File: src/rtl/parity_pkg.sv
// Shared types and defaults for the even-parity path stages.
// Reused by the frame receiver, parity generator and checker.
package parity_pkg;

    typedef enum logic [1:0] {
        IDLE,
        DATA,
        PARITY,
        STOP
    } pfr_state_t;

    localparam int DATA_BITS = 4;
    localparam int ERR_CNT_W = 8;

endpackage

File: src/rtl/parity_frame_receiver_if.sv
// Serial-in / parallel-out bundle of the parity frame receiver.
// master drives the serial line, slave is the receiver.
interface parity_frame_receiver_if #(
    parameter int DATA_BITS = parity_pkg::DATA_BITS,
    parameter int ERR_CNT_W = parity_pkg::ERR_CNT_W
);
    logic                 bit_tick;
    logic                 serial_in;
    logic [DATA_BITS-1:0] data_out;
    logic                 parity_out;
    logic                 frame_valid;
    logic                 parity_err;
    logic                 framing_err;
    logic [ERR_CNT_W-1:0] err_count;

    modport master (
        output bit_tick, serial_in,
        input  data_out, parity_out, frame_valid,
        input  parity_err, framing_err, err_count
    );

    modport slave (
        input  bit_tick, serial_in,
        output data_out, parity_out, frame_valid,
        output parity_err, framing_err, err_count
    );
endinterface

File: src/rtl/pfr_shift_reg.sv
// MSB-first serial-to-parallel shift register for the frame receiver.
// Shifts din into bit 0 on en; the first bit ends up at the MSB.
module pfr_shift_reg #(
    parameter int DATA_BITS = parity_pkg::DATA_BITS
) (
    input  logic                 clk,
    input  logic                 rst,
    input  logic                 en,
    input  logic                 din,
    output logic [DATA_BITS-1:0] q
);

    always_ff @(posedge clk) begin
        if (rst) begin
            q <= '0;
        end else if (en) begin
            q <= {q[DATA_BITS-2:0], din};
        end
    end

endmodule

File: src/rtl/parity_frame_receiver.sv
// Frames start/data/parity/stop bits sampled on bit_tick into a nibble.
// Optional saturating error counter enabled by PFR_ERROR_COUNT_EN.
module parity_frame_receiver #(
    parameter int DATA_BITS = parity_pkg::DATA_BITS,
    parameter int ERR_CNT_W = parity_pkg::ERR_CNT_W
) (
    input logic                    clk,
    input logic                    rst,
    parity_frame_receiver_if.slave bus
);
    import parity_pkg::*;

    localparam int CW = $clog2(DATA_BITS + 1);

    pfr_state_t           state_q;
    pfr_state_t           state_d;
    logic [CW-1:0]        cnt_q;
    logic [CW-1:0]        cnt_d;
    logic                 shift_en;
    logic                 par_ld;
    logic                 done;
    logic [DATA_BITS-1:0] sr_q;
    logic                 par_q;
    logic [DATA_BITS-1:0] data_q;
    logic                 pout_q;
    logic                 fv_q;
    logic                 perr_q;
    logic                 ferr_q;

    pfr_shift_reg #(
        .DATA_BITS(DATA_BITS)
    ) u_sr (
        .clk (clk),
        .rst (rst),
        .en  (shift_en),
        .din (bus.serial_in),
        .q   (sr_q)
    );

    always_ff @(posedge clk) begin
        if (rst) begin
            state_q <= IDLE;
            cnt_q   <= '0;
        end else begin
            state_q <= state_d;
            cnt_q   <= cnt_d;
        end
    end

    always_comb begin
        state_d  = state_q;
        cnt_d    = cnt_q;
        shift_en = 1'b0;
        par_ld   = 1'b0;
        done     = 1'b0;
        if (bus.bit_tick) begin
            unique case (state_q)
                IDLE: begin
                    if (!bus.serial_in) begin
                        state_d = DATA;
                        cnt_d   = '0;
                    end
                end
                DATA: begin
                    shift_en = 1'b1;
                    cnt_d    = cnt_q + 1'b1;
                    if (cnt_q == CW'(DATA_BITS - 1)) begin
                        state_d = PARITY;
                    end
                end
                PARITY: begin
                    par_ld  = 1'b1;
                    state_d = STOP;
                end
                STOP: begin
                    done    = 1'b1;
                    state_d = IDLE;
                end
                default: state_d = IDLE;
            endcase
        end
    end

    // Results are latched on the stop tick and held until the next frame.
    always_ff @(posedge clk) begin
        if (rst) begin
            par_q  <= 1'b0;
            data_q <= '0;
            pout_q <= 1'b0;
            fv_q   <= 1'b0;
            perr_q <= 1'b0;
            ferr_q <= 1'b0;
        end else begin
            fv_q <= done;
            if (par_ld) begin
                par_q <= bus.serial_in;
            end
            if (done) begin
                data_q <= sr_q;
                pout_q <= par_q;
                perr_q <= ^{sr_q, par_q};
                ferr_q <= ~bus.serial_in;
            end
        end
    end

    assign bus.data_out    = data_q;
    assign bus.parity_out  = pout_q;
    assign bus.frame_valid = fv_q;
    assign bus.parity_err  = perr_q;
    assign bus.framing_err = ferr_q;

`ifdef PFR_ERROR_COUNT_EN
    logic [ERR_CNT_W-1:0] ec_q;

    always_ff @(posedge clk) begin
        if (rst) begin
            ec_q <= '0;
        end else if (fv_q && (perr_q || ferr_q) && (ec_q != '1)) begin
            ec_q <= ec_q + 1'b1;
        end
    end

    assign bus.err_count = ec_q;
`else
    assign bus.err_count = '0;
`endif

endmodule

File: src/flat_wrapper.sv
// flat-port wrapper written by rule: the top's interface ports become plain ports
module parity_frame_receiver_flat import parity_pkg::*;
#(
    parameter int DATA_BITS = parity_pkg::DATA_BITS,
    parameter int ERR_CNT_W = parity_pkg::ERR_CNT_W
)
  (clk, rst, bus_bit_tick, bus_serial_in, bus_data_out, bus_parity_out, bus_frame_valid, bus_parity_err, bus_framing_err, bus_err_count);
  parity_frame_receiver_if #(.DATA_BITS(DATA_BITS), .ERR_CNT_W(ERR_CNT_W)) bus_i ();
  input logic clk;
  input logic rst;
  input wire logic [$bits(bus_i.bit_tick)-1:0] bus_bit_tick;
  input wire logic [$bits(bus_i.serial_in)-1:0] bus_serial_in;
  output wire logic [$bits(bus_i.data_out)-1:0] bus_data_out;
  output wire logic [$bits(bus_i.parity_out)-1:0] bus_parity_out;
  output wire logic [$bits(bus_i.frame_valid)-1:0] bus_frame_valid;
  output wire logic [$bits(bus_i.parity_err)-1:0] bus_parity_err;
  output wire logic [$bits(bus_i.framing_err)-1:0] bus_framing_err;
  output wire logic [$bits(bus_i.err_count)-1:0] bus_err_count;
  assign bus_i.bit_tick = bus_bit_tick;
  assign bus_i.serial_in = bus_serial_in;
  assign bus_data_out = bus_i.data_out;
  assign bus_parity_out = bus_i.parity_out;
  assign bus_frame_valid = bus_i.frame_valid;
  assign bus_parity_err = bus_i.parity_err;
  assign bus_framing_err = bus_i.framing_err;
  assign bus_err_count = bus_i.err_count;
  parity_frame_receiver #(.DATA_BITS(DATA_BITS), .ERR_CNT_W(ERR_CNT_W)) u_core (.clk(clk), .rst(rst), .bus(bus_i));
endmodule
File: config.mk
export PLATFORM = asap7
export DESIGN_NAME = parity_frame_receiver_flat
export DESIGN_NICKNAME = d
export VERILOG_FILES = /design/src/rtl/parity_pkg.sv /design/src/rtl/parity_frame_receiver_if.sv /design/src/rtl/pfr_shift_reg.sv /design/src/rtl/parity_frame_receiver.sv /design/src/flat_wrapper.sv
export SDC_FILE = /design/constraint.sdc
export NUM_CORES = 1
export LEC_CHECK = 0
export BUFFER_PORTS_ARGS = -buffer_cell BUFx2_ASAP7_75t_R
export CAP_MARGIN = 15
export CORE_AREA = 3 3 10.7 9
export CORNER = WC
export CTS_CLUSTER_DIAMETER = 5
export DETAILED_ROUTE_END_ITERATION = 12
export DIE_AREA = 0 0 13.7 12
export SYNTH_ARGS = -nofsm -noshare
export SYNTH_HDL_FRONTEND = slang
export SYNTH_SLANG_ARGS = --single-unit
export TNS_END_PERCENT = 30
File: constraint.sdc
# times in ps, capacitances in fF
create_clock -name clk -period 520 [get_ports clk]
set_clock_uncertainty 20 [all_clocks]
set_input_delay 130 -clock clk [delete_from_list [all_inputs] [get_ports clk]]
set_output_delay 130 -clock clk [all_outputs]
set_load 2 [all_outputs]
Word level (Yosys, flattened, before mapping):

Index checks and enable logic that the tools add are counted.

* register bits after elaboration: 18
* input port bits: 4
* output and inout bits: 16
* word-level logic and storage cells: 33

* add/sub/neg operators: 1
* eq/ne operators: 6
* muxes and demuxes: 11
* bitwise operators: 1
* reductions and logical operators: 5

Operator list (number)
* case mux 2 bit (4 select lines): 1
* 2-to-1 mux 1 bit: 6
* case mux 3 bit (2 select lines): 1
* AND reduction 3 bit: 2
* parity 5 bit: 1
* equality test 2 bit (second input constant): 2
* 2-to-1 mux 2 bit: 2
* adder 3 x 1 -> 3 bit (second input constant): 1
* equality test 3 x 2 -> 1 bit (second input constant): 1
* 2-to-1 mux 3 bit: 1
* equality test 2 x 1 -> 1 bit (second input constant): 1
* zero test 2 bit: 1
* inequality test 2 x 1 -> 1 bit (second input constant): 1
* inequality test 2 bit (second input constant): 1
* nonzero test 2 bit: 1
* inverter 1 bit: 1

Longest topological paths before layout:

Gate-level depths: netlist of the first run.

* depth in word-level cells: 3
* depth in mapped cells: 6
* mapped depth without buffers: 4

Modules after synthesis:

From an unflattened synthesis of the first run, not the netlist that was laid out.

* cells, all modules: 106
* area, all modules: 13.530 um2

Modules (own cells, without submodules)
* parity_frame_receiver: instances 1, cells an instance 84, area each 10.673 um2, sequential area each 4.082 um2
* pfr_shift_reg: instances 1, cells an instance 22, area each 2.858 um2, sequential area each 1.166 um2

Worst setup path after synthesis of the first run:

Ideal clock, no wire load.

* kind: input-to-reg
* start point: input bus_bit_tick
* end point: register u_core.ferr_q, in the netlist u_core.bus.framing_err
* arrival: 296.4 ps
* data required time: 470.2 ps
* path slack: 173.8 ps
* cell stages on the path: 5
* cell sequence: INVx2 -> OR3x2 -> OR2x2 -> BUFx6f -> OAI22x1

* word-level cells in the longest chain between the ends: 1

Ends and longest elaborated chain
* start: declaration: line flat_wrapper.sv:11 `input wire logic [$bits(bus_i.bit_tick)-1:0] bus_bit_tick;`
* 2-to-1 mux 1 bit: line parity_frame_receiver.sv:56 `if (bus.bit_tick) begin`
* end signal: assignment: line parity_frame_receiver.sv:102 `ferr_q <= ~bus.serial_in;`
* end: declaration: line parity_frame_receiver.sv:28 `logic ferr_q;`

Every way passes these cells.
A chain may end at the register's enable or synchronous reset.

Final worst setup path of the first run:

* start point: register u_core.data_q[2], in the netlist u_core.bus.data_out[2]
* end point: output bus_data_out[2]

RTL lines
* start: declaration: line parity_frame_receiver.sv:24 `logic [DATA_BITS-1:0] data_q;`
* start signal: assignment: line parity_frame_receiver.sv:99 `data_q <= sr_q;`
* end: declaration: line flat_wrapper.sv:13 `output wire logic [$bits(bus_i.data_out)-1:0] bus_data_out;`

No word-level cell between the ends.

==> results of run 1 <==
## metal layers
| layer | wire (microns) | up-vias |
|---|---|---|
| M7 | 0 | - |
| M6 | 0 | 0 |
| M5 | 15 | 0 |
| M4 | 25 | 10 |
| M3 | 81 | 32 |
| M2 | 92 | 383 |
| M1 | - | 304 |
## worst max-delay path, stage by stage (launching register included)
cell      delay [ps]
DFFHQNx1          94
INVx1             19
BUFx2             33
## cells by family (layout without fill, tap and decap cells)
kind of cell           after synthesis  after routing
buffers and inverters               34             31
AO/OA/AOI/OAI                       21             21
AND/OR/NAND/NOR                     21             21
flip-flops                          18             18
XOR/XNOR                             4              4
other                                1              8
## flip-flops by register name, summed over array words and instances, names as in the netlist
signal / flops
u_core.bus.data_out: 4
u_core.u_sr.q: 4
u_core.cnt_q: 3
u_core.state_q: 2
u_core.bus.frame_valid: 1
u_core.bus.framing_err: 1
u_core.bus.parity_err: 1
u_core.bus.parity_out: 1
u_core.par_q: 1
## synthesized netlist by cell type
master    instances
DFFHQNx1         18
INVx1            16
BUFx2            10
NAND2x1          10
OA211x2           7
OAI22x1           6
BUFx3             5
AO21x1            3
AOI21x1           3
OR3x1             3
XNOR2x1           3
BUFx6f            2
NAND2x2           2
OR2x2             2
AND4x2            1
INVx2             1
OA21x2            1
OAI21x1           1
OR3x2             1
OR4x1             1
OR5x2             1
TIELOx1           1
XOR2x2            1
## per-stage QoR
stage / utilization / cell area [sq um] / hold WS [ps]
2_1_floorplan: - / 13.1 / 54.1
3_3_place_gp: 0.314 / 13.6 / 57.4
3_5_place_dp: 0.314 / 13.6 / 58.1
4_1_cts: 0.319 / 13.9 / 57.8
5_1_grt: 0.319 / 13.9 / 56.6
6_report: 0.319 / 13.9 / 57.3
## final timing paths
kind	start	to	slack [ps]	cells past startpoint
worst max-delay path	u_core.bus.data_out[2]$_SDFFE_PP0P_	bus_data_out[2]	158	2
worst min-delay path	u_core.bus.framing_err$_SDFFE_PP0P_	u_core.bus.framing_err$_SDFFE_PP0P_	57	1
worst min register to register	u_core.bus.framing_err$_SDFFE_PP0P_	u_core.bus.framing_err$_SDFFE_PP0P_	57	1
worst max register to register	u_core.state_q[1]$_SDFFE_PP0P_	u_core.cnt_q[2]$_SDFFE_PP0P_	180	4
## layout make-up
| cell class | count | area [sq um] | share of cell area |
|---|---|---|---|
| multi-input cells | 46 | 5.26 | 0.380 |
| flip-flops and latches | 18 | 5.25 | 0.379 |
| well taps | 42 | 1.22 | 0.0883 |
| repair buffers | 11 | 0.802 | 0.0578 |
| inverters | 17 | 0.758 | 0.0547 |
| tie cells | 8 | 0.350 | 0.0252 |
| clock buffers | 3 | 0.219 | 0.0158 |
## power by group
part | switching, W | total (W) | leakage, nW | internal (W)
sequential | 0.00000109 | 0.0000341 | 46.0 | 0.0000329
combinational | 0.00000328 | 0.00000595 | 111 | 0.00000256
clock | 0.00000906 | 0.0000137 | 2.83 | 0.00000467
## placed cells by master (no fill, tap or decap)
cell type / instances
XOR2x2: 1
AND4x2: 1
OA21x2: 1
OR3x1: 3
XNOR2x1: 3
OAI22x1: 6
OR5x2: 1
BUFx2: 14
AO21x1: 3
OA211x2: 7
NAND2x2: 2
OR4x1: 1
OR3x2: 1
TIELOx1: 8
NAND2x1: 10
INVx2: 1
OAI21x1: 1
OR2x2: 2
DFFHQNx1: 18
INVx1: 16
AOI21x1: 3
==> results, run 1 <==
- The flow ran to the end, and the final reports show no timing, DRC or antenna violations.
- The unique cell type count in the Yosys netlist is 23.
- Of the cells placed in the final design, the portion with a size suffix greater than 1 is 0.301.
- The type of the worst setup path is register to output pin.
- In this run, synthesis produced a sequential element count of 18.
- The worst setup path is captured at an output pin.
- The layout has 206 filler cells.
- The routed wire length per instance is 1.48 microns.
- Summed over all layers, the global routing overflow is 0.
- The first-pass detailed-route iteration total is 2.
- In this run the core area contains 21 standard-cell rows.
- The share of synthesized area in the top cell type comes to 0.411.
- The region available for standard cell placement spans 43.5 sq um.
- The M4 layer usage reported by global route is 0.0129.
- Summed over all cells, the static leakage comes to 160 nW.
- Of the available clock period, the critical path in the final layout requires 0.697.
- The number of max-slew violations in the final report is 0.
- The first global-routing pass estimated 353 microns of wire.
- The worst path required time is 370 ps.
- The pin count of the biggest net entering global routing is 11.
- The worst setup path is launched from a register.
- The longest clock path from root to sink contains 2 buffers.
- The count of endpoints failing setup in the final report is 0.
- The tree built by TritonCTS fans out to 18 sinks.
- For this run, the number of Yosys warnings is 1.
- DFFHQNx1 takes more of the synthesized area than any other cell.
- The clock period minus worst slack is 362 ps.
- The final worst-path setup slack is 158 ps.
- Of the synthesized area, sequential elements account for 0.411.
- By area the synthesized netlist is led by DFFHQNx1 (41%), NAND2x1 (6.8%), OAI22x1 (6.8%), OA211x2 (6.4%), BUFx2 (5.7%).
- The number of global-route vias before repair is 686.
- The number of antenna diodes in the final layout is 0.
- The average via count per standard cell is 5.03.
- The total clock buffers created by CTS is 3.
- For this run, the total global-route usage over all layers was measured as 0.0169.
- The worst hold-check path type is register to register.
- The die is 12 microns tall.
- STA puts the critical path data arrival time at 212 ps.
- After detailed routing, the total wire length is 215 microns.
- The worst pin sits at a relative slew slack of 0.705.
- The pin slew with the least headroom to its limit is 94.4 ps.
- By area, the combinational part of the netlist is dominated by compound AO/OA/AOI/OAI gates.
- The post-CTS setup buffer count is 0.
- The net count of the finished layout is 109.
- In this run the number of H-tree levels came out at 1.
- The overall via count from detail_route is 729.
- Setup repair after global routing left no endpoint under its margin.
- The number of standard cells after synthesis is 99.
- The M3 usage is 0.0246.
- TritonCTS built the clock tree.
- The number of hold buffers added after cts is 0.
- After routing, the total negative slack on setup checks comes to 0 ps.
- The complex-gate fraction of the synthesized area is 0.197.
- The final estimated routing congestion in global placement is 0.470.
- The area share of and/or/nand/nor cells after synthesis is 0.161.
- The final non-filler cell total is 145.
- The number of nets still failing antenna checks after routing is 0.
- Including well taps, the total number of placed cells is 142.
- For this configuration, the core starts out at a cell density of 0.294.
- After clock tree synthesis, the repair step resized 0 gates.
- After the first detailed-routing iteration, the DRC count stood at 26.
- Of the total synthesized cell area, the portion taken by XOR and XNOR cells is 0.0537.
- The later pin in the worst-skew pair is clocked with a latency of 65 ps.
- Static timing analysis puts the maximum clock frequency at 2.76 GHz.
- The synthesized area per cell is 0.129 sq um.
- In the global route stage, M2 resource usage came out at 0.0368.
- The adder-cell share of the synthesized area is 0.
- Timing analysis after detailed placement gives a worst setup slack of 132 ps.
- The cell area that synthesis handed to floorplanning was 12.8 sq um.
- Dividing total power by cell area gives a power density of 3880 nW/um^2.
- The highest net fanout along the worst path is 2.
- The die covers 164 sq um.
- Max-cap violations in this run came to 0.
- The total count of hold-check failures in the final report is 0.
- The top-level port count is 20.
- The count of unresolved DRC violations after routing is 0.
- The layout overhead on the synthesized area is 8.56%.
- The most used routing layer is M2.
- The count of port buffers added during placement is 11.
- VDD sags by at most 1.10 mV.
- CTS placed an instance of BUFx2 at the clock tree root.
- After clock tree synthesis, the clock-pin slew on the worst setup and hold paths is 45 ps.
- The total chip power is 0.0000538 W.
- The HPWL after detailed placement is 179 microns.
- The x dimension of the die is 13.7 microns.
Power figures use the tool's default switching activity.
==> run 2, diff against run 1 <==
- ABC_AREA: unset -> 1
- CORE_AREA: 3 3 10.7 9 -> 3 3 10.6 8.9
- DIE_AREA: 0 0 13.7 12 -> 0 0 13.6 11.9
- clock period: 520 -> 290 ps (I/O delays scaled with it)
==> run 2 against run 1 <==
Net effect:
- the flow now finishes with violations (setup timing)
- global-route usage rose by 0.14 points
- cell area rose by 15%
- via count rose by 9.2%
- clock power rose by 130%
- register-to-register slack got worse by 190 ps
- non-clock buffer count rose by 15
- critical endpoint is now u_core.cnt_q[1]$_SDFFE_PP0P_
- largest cell class unchanged
- largest power group unchanged
==> results, run 2 <==
- The flow ran to the end, but the final reports show violations.
- The final reports fail on setup timing.
- The pin slew with the least headroom to its limit was 72.7 ps (-21.7 ps).
- The number of nets still failing antenna checks after routing was 0 (unchanged).
- The data arrival time of the critical path is 328 ps (+116 ps).
- CTS placed an instance of BUFx2 at the clock tree root.
- The top-level port count was 20 (unchanged).
- The net count of the finished layout was 129 (+18%).
- The HPWL after detailed placement is 195 microns (+9.3%).
- The number of H-tree levels is 1 (unchanged).
- The sort of element at the end of the critical path is a register.
- The most area-hungry cell type in the Yosys netlist is DFFHQNx1.
- Sorting the synthesized cells by area gives the leading types as DFFHQNx1 (43%), OA21x2 (7.4%), AO22x2 (7.1%), INVx1 (6.4%), BUFx2 (4.7%).
- The summed instance area of the synthesized netlist is 12.3 sq um (-3.4%).
- The routed length on M2 came to 87 microns (-5.4%).
- The total clock buffers created by CTS was 3 (unchanged).
- The standard-cell row count is 20 (-4.8%).
- The count of port buffers added during placement is 11 (unchanged).
- The proportion of synthesized flip-flops having asynchronous set or reset was 0 (unchanged).
- The highest net fanout along the worst path is 3 (+1).
- The worst path required time is 320 ps (-50 ps).
- Of the available clock period, the critical path in the final layout requires 1.03.
- The largest vdd supply drop is 2.30 mV (+110%).
- The post-CTS clock slew at the launch and capture registers of the worst setup and hold paths is 49 ps (+4 ps).
- The routed wire length per instance came to 1.46 microns (-1.7%).
- The number of maximum-capacitance constraint violations is 0 (unchanged).
- The x dimension of the die is 13.6 microns (-0.73%).
- The share of layout cells above drive strength 1 is 0.492 (+0.191).
- STA classifies the critical path startpoint as a register.
- The cell area power density is 6660 nW/um^2 (+72%).
- The global router's overall resource usage came to 0.0182 (+0.00136).
- The full die area is 162 sq um (-1.6%).
- The type of the worst setup path is register to register.
- The number of standard cells after synthesis is 96 (-3.0%).
- The average via count per standard cell came to 4.85 (-3.5%).
- The number of global-route vias before repair is 782 (+14%).
- The final antenna diode count is 0 (unchanged).
- The height of the die is 11.9 microns (-0.83%).
- The setup slack at placement was -19.8 ps (-152 ps).
- The area of the core came to 40.8 sq um (-6.1%).
- Sorting the synthesized cells by how often they occur yields DFFHQNx1 (18), INVx1 (18), OA21x2 (9).
- The total count of hold-check failures in the final report was 0 (unchanged).
- The clock period minus worst slack is 298 ps.
- The final estimated routing congestion in global placement was 0.492 (+4.6%).
- The detailed-routed wire length on M3 is 97 microns (+20%).
- The total wire length was 239 microns (+11%).
- The number of sinks handled by clock tree synthesis is 18 (unchanged).
- The aggregate global routing overflow is 0 (unchanged).
- Leaving out fill and tap cells, the most frequent cells in the layout are DFFHQNx1 (18), INVx1 (17), BUFx2 (16).
- The worst-case hold slack is 28.2 ps (-29.1 ps).
- In the synthesized netlist the dominant register cell turns out to be DFFHQNx1.
- The first-pass detailed-route iteration total is 2 (unchanged).
- The layout overhead on the synthesized area is 28.8%.
- The final worst-path setup slack is -7.77 ps (-165 ps).
- The maximum clock path buffer count is 2 (unchanged).
- The number of max-slew violations in the final report is 0 (unchanged).
- The number of DRC markers after the initial detailed-route iteration is 10 (-62%).
- The TritonCTS clock tree is done.
- The count of synthesis-stage warnings from yosys was 1 (unchanged).
- The synthesized area per cell is 0.128 sq um (-0.40%).
- The fraction of post-synthesis cell area in the top cell type by area is 0.426 (+0.0146).
- The pin count of the biggest net entering global routing is 11 (unchanged).
- Setup repair after global routing could not meet its margin everywhere.
- The post-synthesis sequential element count is 18 (unchanged).
- The library cell used most frequently in the layout, excluding fill and tap cells, is DFFHQNx1.
- The first-pass GRT wire length is 365 microns (+3.4%).
- The sequential area share after synthesis is 0.426 (+0.0146).
- Static timing analysis puts the maximum clock frequency at 3.36 GHz.
- The overall via count from detail_route is 796 (+9.2%).
- The initial cell density of the core is 0.302 (+0.00839).
- The wire length on M4 is 40 microns (+60%).
- The unique cell type count in the Yosys netlist was 22 (-4.3%).
- The clock latency on the worst-skew pair was 66 ps (about the same).
- The total leakage power is 221 nW (+39%).
- The count of unresolved DRC violations after routing is 0 (unchanged).
- The count of endpoints failing setup in the final report came to 10 (+10).
- The headroom to the max-slew limit is 0.773 (+0.0677).
- In this run the worst hold path is classified as primary input to register.
## run 2: where the power goes
| part | switching (W) | internal (W) |
|---|---|---|
| Clock | 0.0000178 | 0.0000132 |
| Sequential | 0.000000824 | 0.0000591 |
| Combinational | 0.00000792 | 0.00000674 |
| Total | 0.0000266 | 0.0000790 |
## run 2: per-layer routing
metal | vias up | track usage | part of all wire
M7 | - | 0 | 0
M6 | 0 | 0 | 0
M5 | 0 | 0.00944 | 0.050
M4 | 7 | 0.0181 | 0.17
M3 | 35 | 0.0310 | 0.41
M2 | 410 | 0.0325 | 0.36
M1 | 344 | - | -
## run 2: timing repair
| item | 4_1_cts | 5_1_grt |
|---|---|---|
| pin swaps | 4 | 4 |
| endpoints found under the setup margin | 24 | 17 |
| setup buffers | 2 | 3 |
| hold buffers | 0 | 0 |
| gates cloned | 1 | 0 |
| resized for setup | 12 | 5 |
## run 2: path summary, 6_finish.rpt
kind / startpoint / endpoint / cells after the start / slack [ps]
worst max-delay path: u_core.state_q[0]$_SDFFE_PP0P_ / u_core.cnt_q[1]$_SDFFE_PP0P_ / 5 / -8
worst min-delay path: bus_serial_in / u_core.u_sr.q[0]$_SDFFE_PP0P_ / 2 / 28
worst max register to register: u_core.state_q[0]$_SDFFE_PP0P_ / u_core.cnt_q[1]$_SDFFE_PP0P_ / 5 / -8
worst min register to register: u_core.u_sr.q[3]$_SDFFE_PP0P_ / u_core.bus.data_out[3]$_SDFFE_PP0P_ / 2 / 78
## run 2: worst max-delay path, stage by stage (launching register included)
cell and delay (ps):
DFFHQNx1 111, BUFx3 45, NAND2x1 18, AND3x2 47, AOI21x1 18, AOI211x1 22
## run 2: layout make-up
class                           count  area [sq um]
Inverter                           22          1.11
Multi-Input combinational cell     46          5.42
Tap cell                           40          1.17
Tie cell                            8         0.350
Sequential cell                    18          5.25
Timing Repair Buffer               26          2.26
Fill cell                         188          24.9
Clock buffer                        4         0.335
## run 2: logic make-up after synthesis
family | Yosys count | synth area share
AOI/OAI and AO/OA | 27 | 0.254
xor gates and xnor gates | 3 | 0.0390
and+or+nand+nor | 15 | 0.121
buffers and inverters | 32 | 0.157
other | 1 | 0.00355
DFF | 18 | 0.426
## run 2: through the flow
stage	area, sq um	setup TNS [ps]	std cells	utilization	power [W]
after detailed placement	14.6	-175	154	0.357	0.0000759
after global placement	14.6	-122	154	0.357	0.0000758
final	15.9	-46.3	164	0.389	0.000106
after CTS	15.5	-80.9	161	0.380	0.000106
after global routing	15.9	-200	164	0.389	0.000109
after floorplan	12.7	-6.58	103	-	0.0000744
==> run 3, diff against run 2 <==
- REMOVE_ABC_BUFFERS: unset -> 1
==> run 3 against run 2 <==
Net effect:
- the run still ends with setup timing unresolved
- worst hold slack got worse by 2.6 ps
- via count rose by 1.1%
- setup slack got worse by 0.23 ps
- sequential cell count did not move
- die area unchanged
- highest routed layer unchanged
==> results, run 3 (synthesized netlist as in run 2, its figures left out) <==
- The flow ran to the end, but the final reports show violations.
- The final reports fail on setup timing.
- The average via count per standard cell is 4.79 (-1.3%).
- The fraction of power consumed by sequential logic is 0.568 (+0.002).
- The total non-filler cell area in the finished layout came to 16.0 sq um (+0.83%).
- The initial cell density of the core is 0.302 (unchanged).
- The clock period minus worst slack came to 298 ps (+0.235 ps).
- The worst hold path begins at bus_serial_in.
- The setup path with the least slack is of type register to output pin.
- The fraction of power spent switching nets is 0.250 (-0.00118).
- The number of DRC markers after the initial detailed-route iteration came to 31 (+21).
- The register-to-register path setup slack is -7 ps (about the same).
- The final estimated routing congestion in global placement is 0.498 (+1.2%).
- The largest vdd supply drop came to 2.10 mV (-8.7%).
- The cell at the slowest stage of the critical path is DFFHQNx1.
- The height of the die is 11.9 microns (unchanged).
- The number of cells on the worst reg-to-reg path was 5 (unchanged).
- The critical path's largest stage delay is 82 ps (-29 ps).
- The final critical-path share of the clock period is 1.03 (about the same).
- The count of unresolved DRC violations after routing is 0 (unchanged).
- The full die area is 162 sq um (unchanged).
- The worst setup path is captured at an output pin.
- The final antenna diode count is 0 (unchanged).
- The number of maximum-capacitance constraint violations is 0 (unchanged).
- The first-pass GRT wire length came to 365 microns (unchanged).
- The top cell types in the final layout, fill and taps aside, are BUFx2 (19), DFFHQNx1 (18), INVx1 (17).
- The kind of start point of the critical path is a register.
- The routed wire length per instance is 1.45 microns (-0.75%).
- The share of layout cells above drive strength 1 is 0.508 (+0.0159).
- The global router's overall resource usage is 0.0184 (+0.000215).
- The number of sinks handled by clock tree synthesis is 18 (unchanged).
- The x dimension of the die is 13.6 microns (unchanged).
- The combinational share of power is 0.140 (about the same).
- The count of port buffers added during placement was 11 (unchanged).
- The total leakage power was 220 nW (-0.41%).
- The total count of hold-check failures in the final report is 0 (unchanged).
- The buffer type at the clock tree root is BUFx2.
- The data arrival time of the critical path came to 206 ps (-123 ps).
- The total clock buffers created by CTS came to 3 (unchanged).
- The setup slack at placement was -20.6 ps (-0.848 ps).
- The origin of the critical flop-to-flop path is u_core.state_q[0]$_SDFFE_PP0P_.
- The share of total power in the clock network came to 0.292 (about the same).
- Setup repair after global routing could not meet its margin everywhere.
- The number of max-slew violations in the final report came to 0 (unchanged).
- The total wire length was 243 microns (+1.7%).
- The capture instance of the worst register-to-register path is u_core.cnt_q[1]$_SDFFE_PP0P_.
- The area of the multi-input gates was 5.42 sq um (unchanged).
- The top-level port count is 20 (unchanged).
- The area of the core is 40.8 sq um (unchanged).
- The internal power summed over all cells is 0.0000790 W (about the same).
- The headroom to the max-slew limit is 0.771 (-0.00159).
- The layout overhead on the synthesized area is 29.9%.
- The number of nets still failing antenna checks after routing is 0 (unchanged).
- The number of cells on the worst hold path is 2 (unchanged).
- The number of H-tree levels came to 1 (unchanged).
- The pin count of the biggest net entering global routing is 11 (unchanged).
- The cell area power density is 6590 nW/um^2 (-1.0%).
- The worst path required time was 198 ps (-123 ps).
- The number of inserted filler cells in the final layout is 220 (+17%).
- The net count of the finished layout was 133 (+3.1%).
- The first-pass detailed-route iteration total is 2 (unchanged).
- The clock latency on the worst-skew pair is 66 ps (about the same).
- The leading cell type in the layout, fill and taps excluded is BUFx2.
- TritonCTS built the clock tree.
- The signal on the critical path passes through INVx1, BUFx3.
- The total placed instance area came to 14.8 sq um (+1.7%).
- The overall via count from detail_route is 805 (+1.1%).
- The fmax is 3.36 GHz (about the same).
- The final worst-path setup slack was -8.00 ps (-0.235 ps).
- The standard-cell row count was 20 (unchanged).
- The net switching power figure was 0.0000264 W (-0.65%).
- The number of global-route vias before repair is 751 (-4.0%).
- The post-CTS clock slew at the launch and capture registers of the worst setup and hold paths is 48 ps (about the same).
- The count of endpoints failing setup in the final report is 12 (+2).
- The worst hold path terminates at u_core.u_sr.q[0]$_SDFFE_PP0P_.
- The HPWL after detailed placement came to 193 microns (-1.0%).
- The highest net fanout along the worst path was 2 (-1).
- The worst hold-check path type is primary input to register.
- The maximum clock path buffer count is 2 (unchanged).
- The aggregate global routing overflow was 0 (unchanged).
- The pin slew with the least headroom to its limit is 73.2 ps (+0.509 ps).
- The register area is 5.25 sq um (unchanged).
==> run 3: changes by cell type in the layout (fill, tap and decap cells not counted) <==
| cell | delta |
|---|---|
| BUFx6f | -3 |
| BUFx2 | +3 |
| BUFx3 | +4 |
==> run 3: worst max-delay path by stage <==
stage,from,to
global placement,bus_bit_tick,u_core.bus.parity_err$_SDFFE_PP0P_
CTS,u_core.bus.parity_err$_SDFFE_PP0P_,bus_parity_err
floorplan,u_core.state_q[1]$_SDFFE_PP0P_,u_core.bus.parity_err$_SDFFE_PP0P_
global route,u_core.bus.data_out[0]$_SDFFE_PP0P_,bus_data_out[0]
finish,u_core.bus.parity_err$_SDFFE_PP0P_,bus_parity_err
detailed placement,u_core.state_q[0]$_SDFFE_PP0P_,u_core.bus.parity_err$_SDFFE_PP0P_
==> run 3: repair_timing <==
action,in CTS,in global routing
setup endpoints to repair,25,17
hold buffers,0,0
setup buffers,1,4
hold endpoints to repair,0,0
pin swaps,4,4
resized for setup,14,3
cloned,1,0
==> run 3: per-stage QoR <==
stage	total power (W)	setup TNS, ps	std cells	util	hold WS, ps
finish	0.000106	-58.1	168	0.393	25.5
global route	0.000109	-199	168	0.393	21.3
CTS	0.000106	-95.4	164	0.383	22.6
detailed placement	0.0000761	-144	158	0.363	78.2
global placement	0.0000760	-110	158	0.363	76.1
floorplan	0.0000721	-35.6	93	-	43.8
==> run 3: critical path, delay by kind of cell, from the launching register on <==
family	cells	cell delay (ps)
buffers and inverters	2	57
DFF	1	82
==> run 3: final cells by class <==
| class | instances | area share |
|---|---|---|
| repair buffers | 30 | 0.149 |
| clock buffers | 4 | 0.0209 |
| multi-input cells | 46 | 0.338 |
| flip-flops and latches | 18 | 0.328 |
| inverters | 22 | 0.0692 |
| tie cells | 8 | 0.0218 |
| well taps | 40 | 0.0728 |
==> run 3: power groups by stage <==
stage | Sequential, W | Combinational (W) | Clock, W
after floorplan | 0.0000625 | 0.00000957 | 0
after global placement | 0.0000625 | 0.0000135 | 0
after detailed placement | 0.0000626 | 0.0000135 | 0
after CTS | 0.0000600 | 0.0000145 | 0.0000320
after global routing | 0.0000600 | 0.0000157 | 0.0000335
final | 0.0000600 | 0.0000148 | 0.0000309
==> run 3: routing by layer <==
metal | routed length [microns] | track usage | share of wire | vias up
M5 | 13 | 0.00970 | 0.053 | 0
M4 | 31 | 0.0139 | 0.13 | 11
M3 | 104 | 0.0312 | 0.43 | 33
M2 | 93 | 0.0367 | 0.38 | 409
M6 | 0 | 0 | 0 | 0
M7 | 0 | 0 | 0 | -
M1 | - | - | - | 352
